Note: the PDK is modified. The flow below ran on ASAP7 with modified .lib files, in which the cells' delays, pin capacitances and power were randomly rescaled. The results are therefore not those of the original ASAP7. The other PDK files (.lef, .gds, wire RC) are unchanged.

$ cat src/rtl/branch_pkg.sv
// branch_pkg: shared state, comparator encodings and drain counter width
package branch_pkg;
  typedef enum logic [1:0] {IDLE, REDIRECT, DRAIN} state_e;
  typedef enum logic [2:0] {BR_NONE, BR_BEQ, BR_BNE, BR_BLT, BR_BGE} br_ctrl_e;
  localparam int DRAIN_W = 4;
endpackage

$ cat src/rtl/branch_target_calc.sv
// branch_target_calc: branch/jump target adder with JALR bit0 mask and misalign detect
module branch_target_calc #(
  parameter int XLEN = 32
) (
  input  logic [XLEN-1:0] i_pc,
  input  logic [XLEN-1:0] i_imm,
  input  logic [XLEN-1:0] i_rs1,
  input  logic            i_is_jalr,
  output logic [XLEN-1:0] o_target,
  output logic            o_misalign
);
  logic [XLEN-1:0] w_sum;
  always_comb begin
    w_sum      = (i_is_jalr ? i_rs1 : i_pc) + i_imm;
    o_target   = i_is_jalr ? {w_sum[XLEN-1:1], 1'b0} : w_sum;
    o_misalign = o_target[1];
  end
endmodule

$ cat src/rtl/branch_redirect_ctrl.sv
// branch_redirect_ctrl: resolves EX branches/jumps, issues the fetch redirect,
// flushes younger stages for a drain window and keeps branch statistics
module branch_redirect_ctrl
  import branch_pkg::*;
#(
  parameter int XLEN         = 32,
  parameter int DRAIN_CYCLES = 1,
  parameter int CNT_W        = 16
) (
  input  logic             clk,
  input  logic             rst_n,
  input  logic             ex_valid,
  input  logic [2:0]       ex_br_ctrl,
  input  logic             ex_is_jal,
  input  logic             ex_is_jalr,
  input  logic             br_true,
  input  logic [XLEN-1:0]  ex_pc,
  input  logic [XLEN-1:0]  ex_imm,
  input  logic [XLEN-1:0]  ex_rs1,
  input  logic             redirect_ready,
  input  logic             cnt_clr,
  output logic             redirect_valid,
  output logic [XLEN-1:0]  redirect_pc,
  output logic             flush_if_id,
  output logic             flush_id_ex,
  output logic             busy,
  output logic             misalign_err,
  output logic [CNT_W-1:0] br_cnt,
  output logic [CNT_W-1:0] taken_cnt
);
  state_e             r_state, w_next;
  logic [DRAIN_W-1:0] r_drain;
  logic [XLEN-1:0]    r_pc, w_target;
  logic [CNT_W-1:0]   r_br, r_tk;
  logic               r_mis, w_mis, w_cond, w_resolve, w_taken, w_go, w_hs;

  branch_target_calc #(.XLEN(XLEN)) u_calc (
    .i_pc       (ex_pc),
    .i_imm      (ex_imm),
    .i_rs1      (ex_rs1),
    .i_is_jalr  (ex_is_jalr),
    .o_target   (w_target),
    .o_misalign (w_mis)
  );

  // jumps outrank the comparator, so a jump with a stray br_ctrl is not counted
  always_comb begin
    w_cond    = !ex_is_jal && !ex_is_jalr && ex_br_ctrl != 3'(BR_NONE) && ex_br_ctrl <= 3'(BR_BGE);
    w_resolve = r_state == IDLE && ex_valid;
    w_taken   = ex_is_jal || ex_is_jalr || (w_cond && br_true);
    w_go      = w_resolve && w_taken && !w_mis;
    w_hs      = r_state == REDIRECT && redirect_ready;
  end

  always_ff @(posedge clk or negedge rst_n)
    if (!rst_n) r_state <= IDLE;
    else        r_state <= w_next;

  always_comb begin
    w_next = r_state;
    unique case (r_state)
      IDLE:     w_next = w_go ? REDIRECT : IDLE;
      REDIRECT: w_next = !redirect_ready ? REDIRECT : (DRAIN_CYCLES == 0 ? IDLE : DRAIN);
      DRAIN:    w_next = r_drain == DRAIN_W'(1) ? IDLE : DRAIN;
      default:  w_next = IDLE;
    endcase
  end

  always_comb begin
    redirect_valid = r_state == REDIRECT;
    flush_id_ex    = r_state == REDIRECT;
    flush_if_id    = r_state != IDLE;
    busy           = r_state != IDLE;
    redirect_pc    = r_pc;
    misalign_err   = r_mis;
    br_cnt         = r_br;
    taken_cnt      = r_tk;
  end

  always_ff @(posedge clk or negedge rst_n)
    if (!rst_n) begin
      r_pc    <= '0;
      r_mis   <= 1'b0;
      r_drain <= '0;
    end else begin
      r_pc    <= w_go ? w_target : r_pc;
      r_mis   <= w_resolve && w_taken && w_mis;
      r_drain <= w_hs ? DRAIN_W'(DRAIN_CYCLES) : (r_state == DRAIN ? r_drain - DRAIN_W'(1) : r_drain);
    end

  // saturating statistics; clear beats a same-cycle increment
  always_ff @(posedge clk or negedge rst_n)
    if (!rst_n) begin
      r_br <= '0;
      r_tk <= '0;
    end else begin
      r_br <= cnt_clr ? '0 : (w_resolve && w_cond && r_br != '1) ? r_br + CNT_W'(1) : r_br;
      r_tk <= cnt_clr ? '0 : (w_resolve && w_cond && br_true && r_tk != '1) ? r_tk + CNT_W'(1) : r_tk;
    end
endmodule
$ cat config.mk
export PLATFORM = asap7
export DESIGN_NAME = branch_redirect_ctrl
export DESIGN_NICKNAME = d
export VERILOG_FILES = /design/src/rtl/branch_pkg.sv /design/src/rtl/branch_target_calc.sv /design/src/rtl/branch_redirect_ctrl.sv
export SDC_FILE = /design/constraint.sdc
export NUM_CORES = 1
export LEC_CHECK = 0
export ABC_AREA = 0
export BC_NLDM_LIB_FILES = /design/modified/asap7sc7p5t_AO_RVT_FF_nldm_211120.lib /design/modified/asap7sc7p5t_INVBUF_RVT_FF_nldm_220122.lib /design/modified/asap7sc7p5t_OA_RVT_FF_nldm_211120.lib /design/modified/asap7sc7p5t_SIMPLE_RVT_FF_nldm_211120.lib /design/modified/asap7sc7p5t_SEQ_RVT_FF_nldm_220123.lib
export BUFFER_PORTS_ARGS = -buffer_cell BUFx2_ASAP7_75t_R
export CAP_MARGIN = 30
export CORE_ASPECT_RATIO = 1.2
export CORE_UTILIZATION = 55
export CORNER = BC
export CTS_CLUSTER_DIAMETER = 15
export DETAILED_ROUTE_END_ITERATION = 16
export PLACE_DENSITY = 0.83
export SYNTH_ARGS = -nofsm -noshare
export SYNTH_HDL_FRONTEND = slang
export SYNTH_SLANG_ARGS = --single-unit
$ cat constraint.sdc
# times in ps, capacitances in fF
create_clock -name clk -period 420 [get_ports clk]
set_input_delay 63 -clock clk [delete_from_list [all_inputs] [get_ports clk]]
set_output_delay 63 -clock clk [all_outputs]
set_load 5 [all_outputs]
$ cat asap7_excerpts/config.mk
# From asap7/config.mk (excerpt)
# The design's config.mk overrides what is set with ?=.
export DONT_USE_CELLS          = *x1p*_ASAP7* *xp*_ASAP7*
export DONT_USE_CELLS          += SDF* ICG*
export IO_PLACER_H             ?= M4
export IO_PLACER_V             ?= M5
export PLACE_DENSITY ?= 0.60
export MIN_ROUTING_LAYER       ?= M2
export MIN_CLK_ROUTING_LAYER   ?= M4
export MAX_ROUTING_LAYER       ?= M7
$ cat asap7_excerpts/tech.lef
# From asap7/lef/asap7_tech_1x_201209.lef (excerpt)
LAYER M1
  TYPE ROUTING ;
  DIRECTION VERTICAL ;
  PITCH 0.036 ;
  WIDTH 0.018 ;
END M1
LAYER M2
  TYPE ROUTING ;
  DIRECTION HORIZONTAL ;
  WIDTH 0.018 ;
  PITCH 0.045 0.036 ;
END M2
LAYER M3
  TYPE ROUTING ;
  DIRECTION VERTICAL ;
  PITCH 0.036 ;
  WIDTH 0.018 ;
END M3
LAYER M4
  TYPE ROUTING ;
  DIRECTION HORIZONTAL ;
  PITCH 0.048 ;
  WIDTH 0.024 ;
END M4
LAYER M5
  TYPE ROUTING ;
  DIRECTION VERTICAL ;
  PITCH 0.048 ;
  WIDTH 0.024 ;
END M5
LAYER M6
  TYPE ROUTING ;
  DIRECTION HORIZONTAL ;
  PITCH 0.064 ;
  WIDTH 0.032 ;
END M6
LAYER M7
  TYPE ROUTING ;
  DIRECTION VERTICAL ;
  PITCH 0.064 ;
  WIDTH 0.032 ;
  TYPE ROUTING ;
  DIRECTION VERTICAL ;
END M7
# From asap7/lef/asap7sc7p5t_28_R_1x_220121a.lef (excerpt)
SITE asap7sc7p5t
  CLASS CORE ;
  SIZE 0.054 BY 0.270 ;
END asap7sc7p5t
$ cat asap7_excerpts/setRC.tcl
# From asap7/setRC.tcl (excerpt)
# Resistance in kohm and capacitance in fF, per um of wire. Final timing uses extracted values instead.
set_layer_rc -layer M2 -resistance 4.62311E-02 -capacitance 1.84542E-01
set_layer_rc -layer M3 -resistance 3.63251E-02 -capacitance 1.53955E-01
set_layer_rc -layer M4 -resistance 2.03083E-02 -capacitance 1.89434E-01
set_layer_rc -layer M5 -resistance 1.93005E-02 -capacitance 1.71593E-01
set_layer_rc -layer M6 -resistance 1.18619E-02 -capacitance 1.76146E-01
set_layer_rc -layer M7 -resistance 1.25311E-02 -capacitance 1.47030E-01
set_wire_rc -signal -resistance 3.23151E-02 -capacitance 1.73323E-01
set_wire_rc -clock -resistance 5.13971E-02 -capacitance 1.44549E-01
$ cat asap7_excerpts/modified/cells.lib
/* modified .lib: these are not the original PDK's values */
/* An excerpt, not the whole library; the values are the modified ones that the flow read. It holds,
   for a selection of cell families, the type with the most total area after synthesis. It also
   covers part of the worst setup path after synthesis. Delay tables are given for some arcs of that
   path, cut to the rows and columns near its slews and loads. Where several tables fit an arc's
   edges, the slowest sets its delay; tables that set no delay on this path are left out. Further
   tables are examples, with their first few index points only. All files have the units and
   conditions of the first. Other cells, attributes and tables are omitted. */
/* /design/modified/asap7sc7p5t_AO_RVT_FF_nldm_211120.lib (modified) */
library (asap7sc7p5t_AO_RVT_FF_nldm_211120) {
  delay_model : table_lookup;
  capacitive_load_unit (1,ff);
  leakage_power_unit : "1pW";
  time_unit : "1ps";
  voltage_unit : "1V";
  nom_voltage : 0.77;
  lu_table_template (delay_template_7x7_x1) {
    variable_1 : input_net_transition;
    variable_2 : total_output_net_capacitance;
  }
  power_lut_template (power_template_7x7_x1) {
    variable_1 : input_transition_time;
    variable_2 : total_output_net_capacitance;
  }
  cell (AO21x1_ASAP7_75t_R) {
    area : 0.08748;
    leakage_power () {
      value : 80.3748;
    }
    pin (Y) {
      direction : output;
      function : "(A1 * A2) + (B)";
      internal_power () {
        related_pin : "B";
        when : "(!A1 * !A2)";
        rise_power (power_template_7x7_x1) {
          index_1 ("5, 10, 20");
          index_2 ("0.72, 1.44");
          values ( \
            "0.133282, 0.139553", \
            "0.126883, 0.132042", \
            "0.123136, 0.127813" \
          );
        }
      }
    }
    pin (A1) {
      direction : input;
      capacitance : 0.533207;
    }
    pin (A2) {
      direction : input;
      capacitance : 0.545389;
    }
    pin (B) {
      direction : input;
      capacitance : 0.545638;
    }
  }
  cell (AO22x2_ASAP7_75t_R) {
    area : 0.1458;
    pin (Y) {
      direction : output;
      function : "(A1 * A2) + (B1 * B2)";
      timing () {
        related_pin : "B1";
        timing_sense : positive_unate;
        timing_type : combinational;
        when : "(!A1 * A2 * B2)";
        cell_rise (delay_template_7x7_x1) {
          index_1 ("5, 10");
          index_2 ("1.44, 2.88, 5.76");
          values ( \
            "21.4822, 25.0855, 31.1858", \
            "22.74, 26.3356, 32.4345" \
          );
        }
      }
    }
    pin (A1) {
      direction : input;
      capacitance : 0.492525;
    }
    pin (A2) {
      direction : input;
      capacitance : 0.535301;
    }
    pin (B1) {
      direction : input;
      capacitance : 0.524068;
    }
    pin (B2) {
      direction : input;
      capacitance : 0.557939;
    }
  }
}
/* /design/modified/asap7sc7p5t_INVBUF_RVT_FF_nldm_220122.lib (modified) */
library (asap7sc7p5t_INVBUF_RVT_FF_nldm_211120) {
  lu_table_template (delay_template_7x7_x1) {
    variable_1 : input_net_transition;
    variable_2 : total_output_net_capacitance;
  }
  cell (BUFx2_ASAP7_75t_R) {
    area : 0.0729;
    leakage_power () {
      value : 133.077;
    }
    pin (Y) {
      direction : output;
      function : "A";
    }
    pin (A) {
      direction : input;
      capacitance : 0.450093;
    }
  }
  cell (BUFx6f_ASAP7_75t_R) {
    area : 0.1458;
    pin (Y) {
      direction : output;
      function : "A";
      timing () {
        related_pin : "A";
        timing_sense : positive_unate;
        timing_type : combinational;
        cell_rise (delay_template_7x7_x1) {
          index_1 ("5, 10, 20");
          index_2 ("2.88, 5.76");
          values ( \
            "14.6453, 16.8706", \
            "16.7093, 18.9233", \
            "20.0304, 22.2701" \
          );
        }
      }
    }
    pin (A) {
      direction : input;
      capacitance : 1.03986;
    }
  }
  cell (INVx1_ASAP7_75t_R) {
    area : 0.04374;
    leakage_power () {
      value : 31.9639;
    }
    pin (Y) {
      direction : output;
      function : "!A";
      timing () {
        related_pin : "A";
        timing_sense : negative_unate;
        timing_type : combinational;
        cell_rise (delay_template_7x7_x1) {
          index_1 ("5, 10");
          index_2 ("0.72, 1.44, 2.88");
          values ( \
            "6.48656, 8.95298, 13.7826", \
            "8.33247, 11.0532, 15.8611" \
          );
        }
      }
    }
    pin (A) {
      direction : input;
      capacitance : 0.485438;
    }
  }
}
/* /design/modified/asap7sc7p5t_OA_RVT_FF_nldm_211120.lib (modified) */
library (asap7sc7p5t_OA_RVT_FF_nldm_211120) {
  lu_table_template (delay_template_7x7_x1) {
    variable_1 : input_net_transition;
    variable_2 : total_output_net_capacitance;
  }
  cell (OA211x2_ASAP7_75t_R) {
    area : 0.11664;
    pin (Y) {
      direction : output;
      function : "(A1 * B * C) + (A2 * B * C)";
      timing () {
        related_pin : "C";
        timing_sense : positive_unate;
        timing_type : combinational;
        when : "(A1 * !A2 * B)";
        cell_rise (delay_template_7x7_x1) {
          index_1 ("5, 10");
          index_2 ("1.44, 2.88");
          values ( \
            "31.4863, 35.9812", \
            "32.7057, 37.1999" \
          );
        }
      }
    }
    pin (A1) {
      direction : input;
      capacitance : 0.367993;
    }
    pin (A2) {
      direction : input;
      capacitance : 0.387885;
    }
    pin (B) {
      direction : input;
      capacitance : 0.297172;
    }
    pin (C) {
      direction : input;
      capacitance : 0.304137;
    }
  }
  cell (OA21x2_ASAP7_75t_R) {
    area : 0.10206;
    leakage_power () {
      value : 156.279;
    }
    pin (Y) {
      direction : output;
      function : "(A1 * B) + (A2 * B)";
    }
    pin (A1) {
      direction : input;
      capacitance : 0.420483;
    }
    pin (A2) {
      direction : input;
      capacitance : 0.440973;
    }
    pin (B) {
      direction : input;
      capacitance : 0.432698;
    }
  }
}
/* /design/modified/asap7sc7p5t_SIMPLE_RVT_FF_nldm_211120.lib (modified) */
library (asap7sc7p5t_SIMPLE_RVT_FF_nldm_250407) {
  lu_table_template (delay_template_7x7) {
    variable_1 : input_net_transition;
    variable_2 : total_output_net_capacitance;
  }
  power_lut_template (power_template_7x7) {
    variable_1 : input_transition_time;
    variable_2 : total_output_net_capacitance;
  }
  cell (AND2x2_ASAP7_75t_R) {
    area : 0.08748;
    cell_leakage_power : 100.528;
    leakage_power () {
      value : 100.528;
    }
    pin (Y) {
      direction : output;
      function : "(A * B)";
      timing () {
        related_pin : "A";
        timing_sense : positive_unate;
        timing_type : combinational;
        cell_fall (delay_template_7x7) {
          index_1 ("5, 10, 20");
          index_2 ("1.44, 2.88");
          values ( \
            "14.4931, 16.7042", \
            "16.16, 18.3712", \
            "19.4194, 21.6316" \
          );
        }
      }
      internal_power () {
        related_pin : "B";
        rise_power (power_template_7x7) {
          index_1 ("5, 10");
          index_2 ("1.44, 2.88, 5.76");
          values ( \
            "0.796914, 0.823526, 0.84914", \
            "0.784864, 0.808125, 0.836331" \
          );
        }
      }
    }
    pin (A) {
      direction : input;
      capacitance : 0.429801;
    }
    pin (B) {
      direction : input;
      capacitance : 0.438528;
    }
  }
  cell (MAJx2_ASAP7_75t_R) {
    area : 0.13122;
    cell_leakage_power : 187.984;
    leakage_power () {
      value : 187.984;
    }
    pin (Y) {
      direction : output;
      function : "(A * B) + (A * C) + (B * C)";
      timing () {
        related_pin : "A";
        timing_sense : positive_unate;
        timing_type : combinational;
        cell_rise (delay_template_7x7) {
          index_1 ("5, 10, 20");
          index_2 ("1.44, 2.88");
          values ( \
            "18.4204, 21.2703", \
            "20.0213, 22.8668", \
            "23.1882, 26.0252" \
          );
        }
      }
    }
    pin (A) {
      direction : input;
      capacitance : 0.488466;
    }
    pin (B) {
      direction : input;
      capacitance : 0.925518;
    }
    pin (C) {
      direction : input;
      capacitance : 0.797024;
    }
  }
  cell (NAND2x1_ASAP7_75t_R) {
    area : 0.08748;
    cell_leakage_power : 70.1019;
    leakage_power () {
      value : 70.1019;
    }
    pin (Y) {
      direction : output;
      function : "(!A) + (!B)";
      timing () {
        related_pin : "A";
        timing_sense : negative_unate;
        timing_type : combinational;
        cell_rise (delay_template_7x7) {
          index_1 ("5, 10, 20");
          index_2 ("0.72, 1.44");
          values ( \
            "10.3141, 12.9771", \
            "12.494, 15.1729", \
            "16.3514, 19.5389" \
          );
        }
      }
    }
    pin (A) {
      direction : input;
      capacitance : 0.798445;
    }
    pin (B) {
      direction : input;
      capacitance : 0.799607;
    }
  }
  cell (NOR2x1_ASAP7_75t_R) {
    area : 0.08748;
    cell_leakage_power : 93.122;
    leakage_power () {
      value : 93.122;
    }
    pin (Y) {
      direction : output;
      function : "(!A * !B)";
      timing () {
        related_pin : "A";
        timing_sense : negative_unate;
        timing_type : combinational;
        cell_rise (delay_template_7x7) {
          index_1 ("5, 10");
          index_2 ("0.72, 1.44");
          values ( \
            "7.96274, 10.1797", \
            "9.39302, 11.6807" \
          );
        }
      }
    }
    pin (A) {
      direction : input;
      capacitance : 0.751714;
    }
    pin (B) {
      direction : input;
      capacitance : 0.761891;
    }
  }
  cell (OR2x2_ASAP7_75t_R) {
    area : 0.08748;
    cell_leakage_power : 114.275;
    leakage_power () {
      value : 114.275;
    }
    pin (Y) {
      direction : output;
      function : "(A) + (B)";
      timing () {
        related_pin : "A";
        timing_sense : positive_unate;
        timing_type : combinational;
        cell_rise (delay_template_7x7) {
          index_1 ("5, 10, 20");
          index_2 ("1.44, 2.88, 5.76");
          values ( \
            "18.9973, 22.1299, 27.6522", \
            "21.0731, 24.1975, 29.73", \
            "24.9852, 28.1096, 33.6275" \
          );
        }
      }
    }
    pin (A) {
      direction : input;
      capacitance : 0.419107;
    }
    pin (B) {
      direction : input;
      capacitance : 0.417591;
    }
  }
  cell (TIEHIx1_ASAP7_75t_R) {
    area : 0.04374;
    cell_leakage_power : 1.23673;
    leakage_power () {
      value : 1.23673;
    }
    pin (H) {
      direction : output;
      function : "1";
    }
  }
  cell (XOR2x2_ASAP7_75t_R) {
    area : 0.16038;
    cell_leakage_power : 310.708;
    leakage_power () {
      value : 310.708;
    }
    pin (Y) {
      direction : output;
      function : "(A * !B) + (!A * B)";
      timing () {
        related_pin : "B";
        timing_sense : non_unate;
        timing_type : combinational;
        cell_rise (delay_template_7x7) {
          index_1 ("5, 10, 20, 40");
          index_2 ("1.44, 2.88");
          values ( \
            "33.9715, 37.7155", \
            "36.3107, 40.0655", \
            "40.5438, 44.2953", \
            "46.877, 50.6117" \
          );
        }
      }
    }
    pin (A) {
      direction : input;
      capacitance : 0.866369;
    }
    pin (B) {
      direction : input;
      capacitance : 0.941114;
    }
  }
}
/* /design/modified/asap7sc7p5t_SEQ_RVT_FF_nldm_220123.lib (modified) */
library (asap7sc7p5t_SEQ_RVT_FF_nldm_220123) {
  lu_table_template (delay_template_7x7) {
    variable_1 : input_net_transition;
    variable_2 : total_output_net_capacitance;
  }
  power_lut_template (passive_power_template_7x1) {
    variable_1 : input_transition_time;
  }
  cell (DFFASRHQNx1_ASAP7_75t_R) {
    area : 0.37908;
    leakage_power () {
      value : 394.689;
    }
    pin (QN) {
      direction : output;
      function : "IQN";
      timing () {
        related_pin : "CLK";
        timing_sense : non_unate;
        timing_type : rising_edge;
        cell_rise (delay_template_7x7) {
          index_1 ("5, 10");
          index_2 ("0.72, 1.44, 2.88");
          values ( \
            "42.8549, 46.9519, 53.7143", \
            "44.6124, 48.7212, 55.4867" \
          );
        }
      }
    }
    pin (CLK) {
      direction : input;
      capacitance : 0.488057;
      internal_power () {
        when : "(!D * !RESETN * !SETN * !QN)";
        rise_power (passive_power_template_7x1) {
          index_1 ("5, 10, 20");
          values ( \
            "0.36795, 0.362626, 0.357469" \
          );
        }
      }
    }
    pin (D) {
      direction : input;
      capacitance : 0.604726;
    }
    pin (RESETN) {
      direction : input;
      capacitance : 0.778822;
    }
    pin (SETN) {
      direction : input;
      capacitance : 1.12953;
    }
    ff (IQN,IQNN) {
      clear : "!SETN";
      clocked_on : "CLK";
      next_state : "!D";
      preset : "!RESETN";
    }
  }
}
The following results are with the modified .lib, not the original.
# Word-level counts from Yosys, hierarchy flattened
# Cells that the tools add are included.
word_totals:
  out_inout_bits: 69
  ff_bits: 71
  inputBits: 107
  wordCells: 52
op_classes:
  order_cmp: 1
  add_sub_neg: 4
  n_mux: 12
  eq_ne: 5
  n_reduce_logical: 24
ops:
  columns: ["op", "count"]
  rows:
  - ["two-way mux 16 bit", 4]
  - ["adder 16 x 1 -> 16 bit, second input constant", 2]
  - ["adder 32 bit", 1]
  - ["two-way mux 32 bit", 1]
  - ["inequality test 16 bit, second input constant", 2]
  - ["logical AND 1 bit", 13]
  - ["two-way mux 4 bit", 2]
  - ["nonzero test 2 bit", 4]
  - ["one-hot mux 2 bit (3 select lines)", 1]
  - ["== test 4 x 1 -> 1 bit, second input constant", 1]
  - ["two-way mux 2 bit", 2]
  - ["subtractor 4 x 1 -> 4 bit, second input constant", 1]
  - ["less-or-equal comparator 3 bit, second input constant", 1]
  - ["zero test 1 bit", 3]
  - ["nonzero test 3 bit", 1]
  - ["== test 2 x 1 -> 1 bit, second input constant", 1]
  - ["== test 2 bit, second input constant", 1]
  - ["zero test 2 bit", 1]
  - ["logical OR 1 bit", 2]
  - ["two-way mux 1 bit", 2]

# Logic depth before layout (Yosys ltp)
depth:
  word_depth: 10
  depth_mapped: 12
  ltp_nobuf: 11

# Hierarchy
# A second synthesis with hierarchy kept.
hier_totals:
  hier_cells: 747
  area_unflattened_um2: 92.525
modules_own_cells:
  columns: ["module", "n_inst", "seq_area_each_um2", "area_each_um2", "cells_each"]
  rows:
  - ["branch_redirect_ctrl", 1, 26.915, 56.483, 419]
  - ["branch_target_calc", 1, 0.000, 36.042, 328]

# Least setup slack after synthesis
# No wires, ideal clock.
synth_path:
  path_type: "input port to flip-flop"
  from: "in ex_is_jalr"
  to: "reg r_pc[31], in the netlist redirect_pc[31]"
  slack_ps: 48.5
  cell_stages: 12
  setup_ps: 16.9
  required_ps: 403.1
  n_path_buf: 3
  arrival_ps: 354.6
  path_cell_list: "BUFx6f -> AND2x2 -> AO21x1 -> XOR2x2 -> AND3x1 -> AO22x2 -> AO21x2 -> AO221x1 -> BUFx3 -> AO211x2 -> OA211x2 -> BUFx6f"
synth_between:
  elab_chain_cells: 8
  word_cells_on_any_way: 12
  cone_classes: "add/sub: 1; mux: 1; reduce/logical: 10"
synth_rtl:
  columns: ["item", "line", "source"]
  rows:
  - ["from (decl)", "branch_redirect_ctrl.sv:15", "input logic ex_is_jalr,"]
  - ["branches (longest 8 deep; another with adder 32 bit)", null, null]
  - ["to (signal assigned)", "branch_redirect_ctrl.sv:86", "r_pc <= w_go ? w_target : r_pc;"]
  - ["to (decl)", "branch_redirect_ctrl.sv:33", "logic [XLEN-1:0] r_pc, w_target;"]
# Parallel ways; which one is timed is not known.
# A chain may end at the register's enable or synchronous reset.

# Worst setup path after layout
layout_path:
  from: "reg r_br[1], in the netlist br_cnt[1]"
  to: "reg r_br[14], in the netlist br_cnt[14]"
layout_between:
  elab_chain_cells: 3
  word_cells_on_any_way: 6
  cone_classes: "add/sub: 1; eq/ne: 1; mux: 2; reduce/logical: 2"
layout_rtl:
  columns: ["item", "line", "source"]
  rows:
  - ["from (decl)", "branch_redirect_ctrl.sv:34", "logic [CNT_W-1:0] r_br, r_tk;"]
  - ["from (signal assigned)", "branch_redirect_ctrl.sv:97", "r_br <= cnt_clr ? '0 : (w_resolve && w_cond && r_br != '1) ? r_br + CNT_W'(1) : r_br;"]
  - ["adder 16 x 1 -> 16 bit or inequality test 16 bit (tied branches)", "branch_redirect_ctrl.sv:97", null]
  - ["two-way mux 16 bit or logical AND 1 bit (tied branches)", "branch_redirect_ctrl.sv:97", null]
  - ["two-way mux 16 bit or nonzero test 2 bit (tied branches)", null, null]
# Parallel ways exist; a longest one is shown, timed or not. The select of a mux whose other input is x is not followed.

# Cells and area after synthesis, for the excerpt's cell types
synth_cells_by_type:
  columns: ["cell_type", "count", "total_area_um2"]
  rows:
  - ["DFFASRHQNx1", 71, 26.915]
  - ["AND2x2", 129, 11.285]
  - ["AO21x1", 94, 8.223]
  - ["XOR2x2", 46, 7.377]
  - ["MAJx2", 27, 3.543]
  - ["INVx1", 78, 3.412]
  - ["NAND2x1", 22, 1.925]
  - ["OR2x2", 22, 1.925]
  - ["BUFx2", 20, 1.458]
  - ["OA21x2", 12, 1.225]
  - ["OA211x2", 8, 0.933]
  - ["NOR2x1", 10, 0.875]
  - ["BUFx6f", 4, 0.583]
  - ["AO22x2", 1, 0.146]
  - ["TIEHIx1", 1, 0.044]
  - ["other types (25)", 164, 19.202]
  - ["all cells", 709, 89.069]

# Worst setup path after synthesis, arc by arc
# No wires, ideal clock.
synth_launch:
  path_type: "input port to flip-flop"
  port_arrival_ps: 63.0
synth_arcs:
  columns: ["cell_type", "arc", "edge_in_out", "in_slew_ps", "fanout", "load_fF", "arc_delay_ps", "out_arrival_ps"]
  rows:
  - ["BUFx6f", "A -> Y", "fall -> fall", 0.0, 10, 4.86, 14.5, 77.5]
  - ["AND2x2", "A -> Y", "fall -> fall", 9.8, 1, 0.55, 14.7, 92.2]
  - ["AO21x1", "B -> Y", "fall -> fall", 5.1, 3, 2.30, 26.4, 118.7]
  - ["XOR2x2", "B -> Y", "fall -> rise", 19.8, 3, 1.81, 41.4, 160.1]
  - ["AND3x1", "C -> Y", "rise -> rise", 14.7, 1, 0.52, 17.3, 177.4]
  - ["AO22x2", "B1 -> Y", "rise -> rise", 8.0, 3, 1.57, 22.6, 200.0]
  - ["AO21x2", "A2 -> Y", "rise -> rise", 13.0, 4, 2.45, 26.0, 226.0]
  - ["AO221x1", "A1 -> Y", "rise -> rise", 15.8, 1, 0.54, 30.4, 256.4]
  - ["BUFx3", "A -> Y", "rise -> rise", 11.9, 5, 4.15, 21.7, 278.1]
  - ["AO211x2", "A1 -> Y", "rise -> rise", 15.2, 1, 0.30, 29.1, 307.2]
  - ["OA211x2", "C -> Y", "rise -> rise", 8.5, 1, 1.04, 31.1, 338.3]
  - ["BUFx6f", "A -> Y", "rise -> rise", 14.1, 1, 0.60, 16.3, 354.6]
synth_path_end:
  arrival_ps: 354.6
  required_ps: 403.1
  slack_ps: 48.5

The following results are with the modified .lib, not the original.
==> run_results.csv <==
group,metric,value,unit
hold_path,hold_path.class,"in -> reg",
pwr,power.density,11100,nW/µm²
critical_path,r2r_start,"br_cnt[1]",
clocking,cts_setup_buffers,0,
pwr,peakVddDrop,3.00,mV
floorplan,die_h,15.9,µm
layout,diodes,0,
layout,layout_commonest_cell,"BUFx2",
sta,min_period,375,ps
global_route,gr-usage-all-layers,11.2,%
layout,final_cell_mix,"BUFx2, AND2x2, AO21x1",
hold_path,hold_end,"taken_cnt[15]",
pwr,switchingPower,420,µW
sta,hold_viol_final,0,
critical_path,critPathLaunchType,"flop",
routing,avgRoutedWirePerCell,1.85,µm
routing,drt_first_pass_iters,4,
layout,drive_gt1_share,49.4,%
clocking,cts_tree,"done",
placement,dpl_worst_slack,4.40,ps
pwr,swShare,35.1,%
pwr,p_leak,91.9,nW
placement,io_buffers,175,
critical_path,critical_path_arrival,419,ps
critical_path,rrSetupSlack,45,ps
hold_path,holdCritStartpoint,"cnt_clr",
sta,slew_headroom,46.9,%
logic_synthesis,synth_seq_area_share,30.2,%
logic_synthesis,synthCells,709,
sta,fin_setup_tns,0,ps
clocking,clk_latency,60,ps
layout,nets,1057,
pwr,pwr-share-seq,28.2,%
clocking,clockBufferDepth,2,
layout,area_delta_synth_final,21.5,%
pwr,intPower,776,µW
clocking,postCtsHoldBufs,0,
floorplan,die_w,13.6,µm
sta,slew_viol_final,0,
logic_synthesis,ys_types,40,
placement,place.gp.congestion,0.596,
critical_path,reg2regPathDepth,9,
clocking,cts_made_buffers,9,
clocking,htree_levels,3,
sta,skew,3.57,ps
floorplan,rows,51,
global_route,grt_pass1_wl,3110,µm
floorplan,io_pins,176,
logic_synthesis,syn_avg_cell_area,0.126,µm²
clocking,cts.root.buffer_cell,"BUFx4",
critical_path,cp.required,465,ps
critical_path,critical_path.endpoint_type,"flop",
critical_path,crit_fanout,8,
routing,dr_total_vias,6968,
pwr,p_clk_share,14.7,%
sta,min_period_over_period,89.2,%
clocking,clk_pin_slew,22,ps
pwr,combPwrFrac,57.2,%
routing,drt_iter0_drc,156,
hold_path,worst_hold_path.num_cells,2,
pwr,finalPower,1.20,mW
logic_synthesis,synth.ff_latch_count,71,
sta,tightest_slew,170,ps
routing,drc,0,
layout,fillers,926,
logic_synthesis,syn_area,89.1,µm²
sta,max_freq,2.67,GHz
placement,place_hpwl,1650,µm
logic_synthesis,ys_warn_count,1,
job,maxCapViolCount,0,
floorplan,initial_core_util,56.0,%
sta,setup_slack,45.2,ps
global_route,grt_overflow,0,
sta,rsz0062_at_grt,"no",
critical_path,reg2reg_to,"br_cnt[14]",
routing,wirelength,1950,µm
floorplan,core,159,µm²
sta,setup_viol,0,
global_route,grt_start_max_net_pins,42,
critical_path,path_class,"reg -> reg",
clocking,cts_resized,0,
routing,via_per_inst,6.60,
global_route,grt_pass1_vias,6642,
floorplan,die-area,217,µm²
run_status,status,"complete, no violations",
clocking,cts_sinks,71,
routing,drt.antenna.violating_nets,0,
==> metal layers <==
metal	wire (µm)	part of all wire, %	global-route usage [%]
M3	998	51	23.9
M4	223	11	4.25
M6	0	0	0
M2	631	32	22.4
M7	0	0	0
M5	97	5.0	4.04
==> per-stage QoR <==
step / hold slack [ps] / std cells / util, % / cell area, µm²
floorplan: 43.4 / 779 / - / 92.1
finish: 21.5 / 1056 / 68.0 / 108
CTS: 18.9 / 1056 / 68.0 / 108
global placement: 52.1 / 1040 / 67.0 / 107
global route: 19.0 / 1056 / 68.0 / 108
detailed placement: 52.1 / 1040 / 67.0 / 107
==> synthesized netlist by cell type, drive strengths merged <==
cell type	count	area share [%]
AND2	129	13
AO32	2	0.26
AOI21	7	0.92
XOR2	46	8.3
AOI221	2	0.46
DFFASRHQN	71	30
AOI211	2	0.39
AO21	98	9.7
OA211	8	1.0
AO211	2	0.52
TIEHI	1	0.049
NOR2	10	0.98
FA	1	0.23
AO221	8	1.3
OR2	22	2.2
XNOR2	17	3.1
AO31	4	1.0
AOI22	1	0.16
AND5	1	0.13
NAND3	5	0.90
OA21	12	1.4
OAI21	9	1.2
AND4	15	1.7
OR3	22	2.2
AND3	42	4.1
INV	79	3.9
BUF	26	2.5
NAND2	22	2.2
AO22	5	0.75
OA22	1	0.16
OR5	3	0.39
OR4	9	1.0
MAJ	27	4.0
==> layout make-up <==
class | instances | area (µm²) | share of cell area, %
Sequential cell | 71 | 26.9 | 24.9
Inverter | 79 | 3.50 | 3.23
Tie cell | 71 | 3.11 | 2.87
Multi-Input combinational cell | 532 | 56.4 | 52.1
Clock buffer | 10 | 1.24 | 1.15
Timing Repair Buffer | 185 | 13.7 | 12.7
Clock inverter | 6 | 0.365 | 0.337
Tap cell | 102 | 2.97 | 2.75
==> power by group through the flow <==
stage	registers, mW	clock network, mW	logic (mW)
detailed placement	0.344	0	0.685
finish	0.337	0.175	0.683
CTS	0.337	0.178	0.686
floorplan	0.341	0	0.560
global placement	0.344	0	0.681
global route	0.340	0.185	0.709
==> kinds of logic (layout without fill, tap and decap cells) <==
group,count (synthesis),in the layout,share of synthesized area (%)
other,1,71,0.0491
AND/OR/NAND/NOR,280,280,28.4
flip-flops,71,71,30.2
AO/OA/AOI/OAI,161,161,19.3
buffers and inverters,105,280,6.45
XOR/XNOR,63,63,11.4
adder cells (fa/ha/maj),28,28,4.21
==> worst max-delay path, stage by stage, from the launching register on <==
cell         delay (ps)
DFFASRHQNx1          60
OR4x1                44
OR4x1                46
OR5x1                49
OAI21x1              39
OR3x1                34
OR3x1                25
NOR2x1               13
XNOR2x2              33
AND2x2               14
==> how the worst max path moves through the flow <==
stage	from	cells after the start	slack, ps	endpoint
4_1_cts	br_cnt[1]	9	49	br_cnt[14]
3_5_place_dp	ex_is_jalr	10	4	redirect_pc[15]
3_3_place_gp	ex_is_jalr	10	9	redirect_pc[15]
5_1_grt	br_cnt[0]	9	33	br_cnt[14]
2_1_floorplan	ex_is_jalr	12	49	redirect_pc[31]
6_report	br_cnt[1]	9	45	br_cnt[14]
==> flip-flops by register name, indices dropped and copies added, names as in the netlist <==
signal,flops
redirect_pc,32
br_cnt,16
r_state,2
taken_cnt,16
misalign_err,1
r_drain,4
Power figures use the tool's default switching activity.
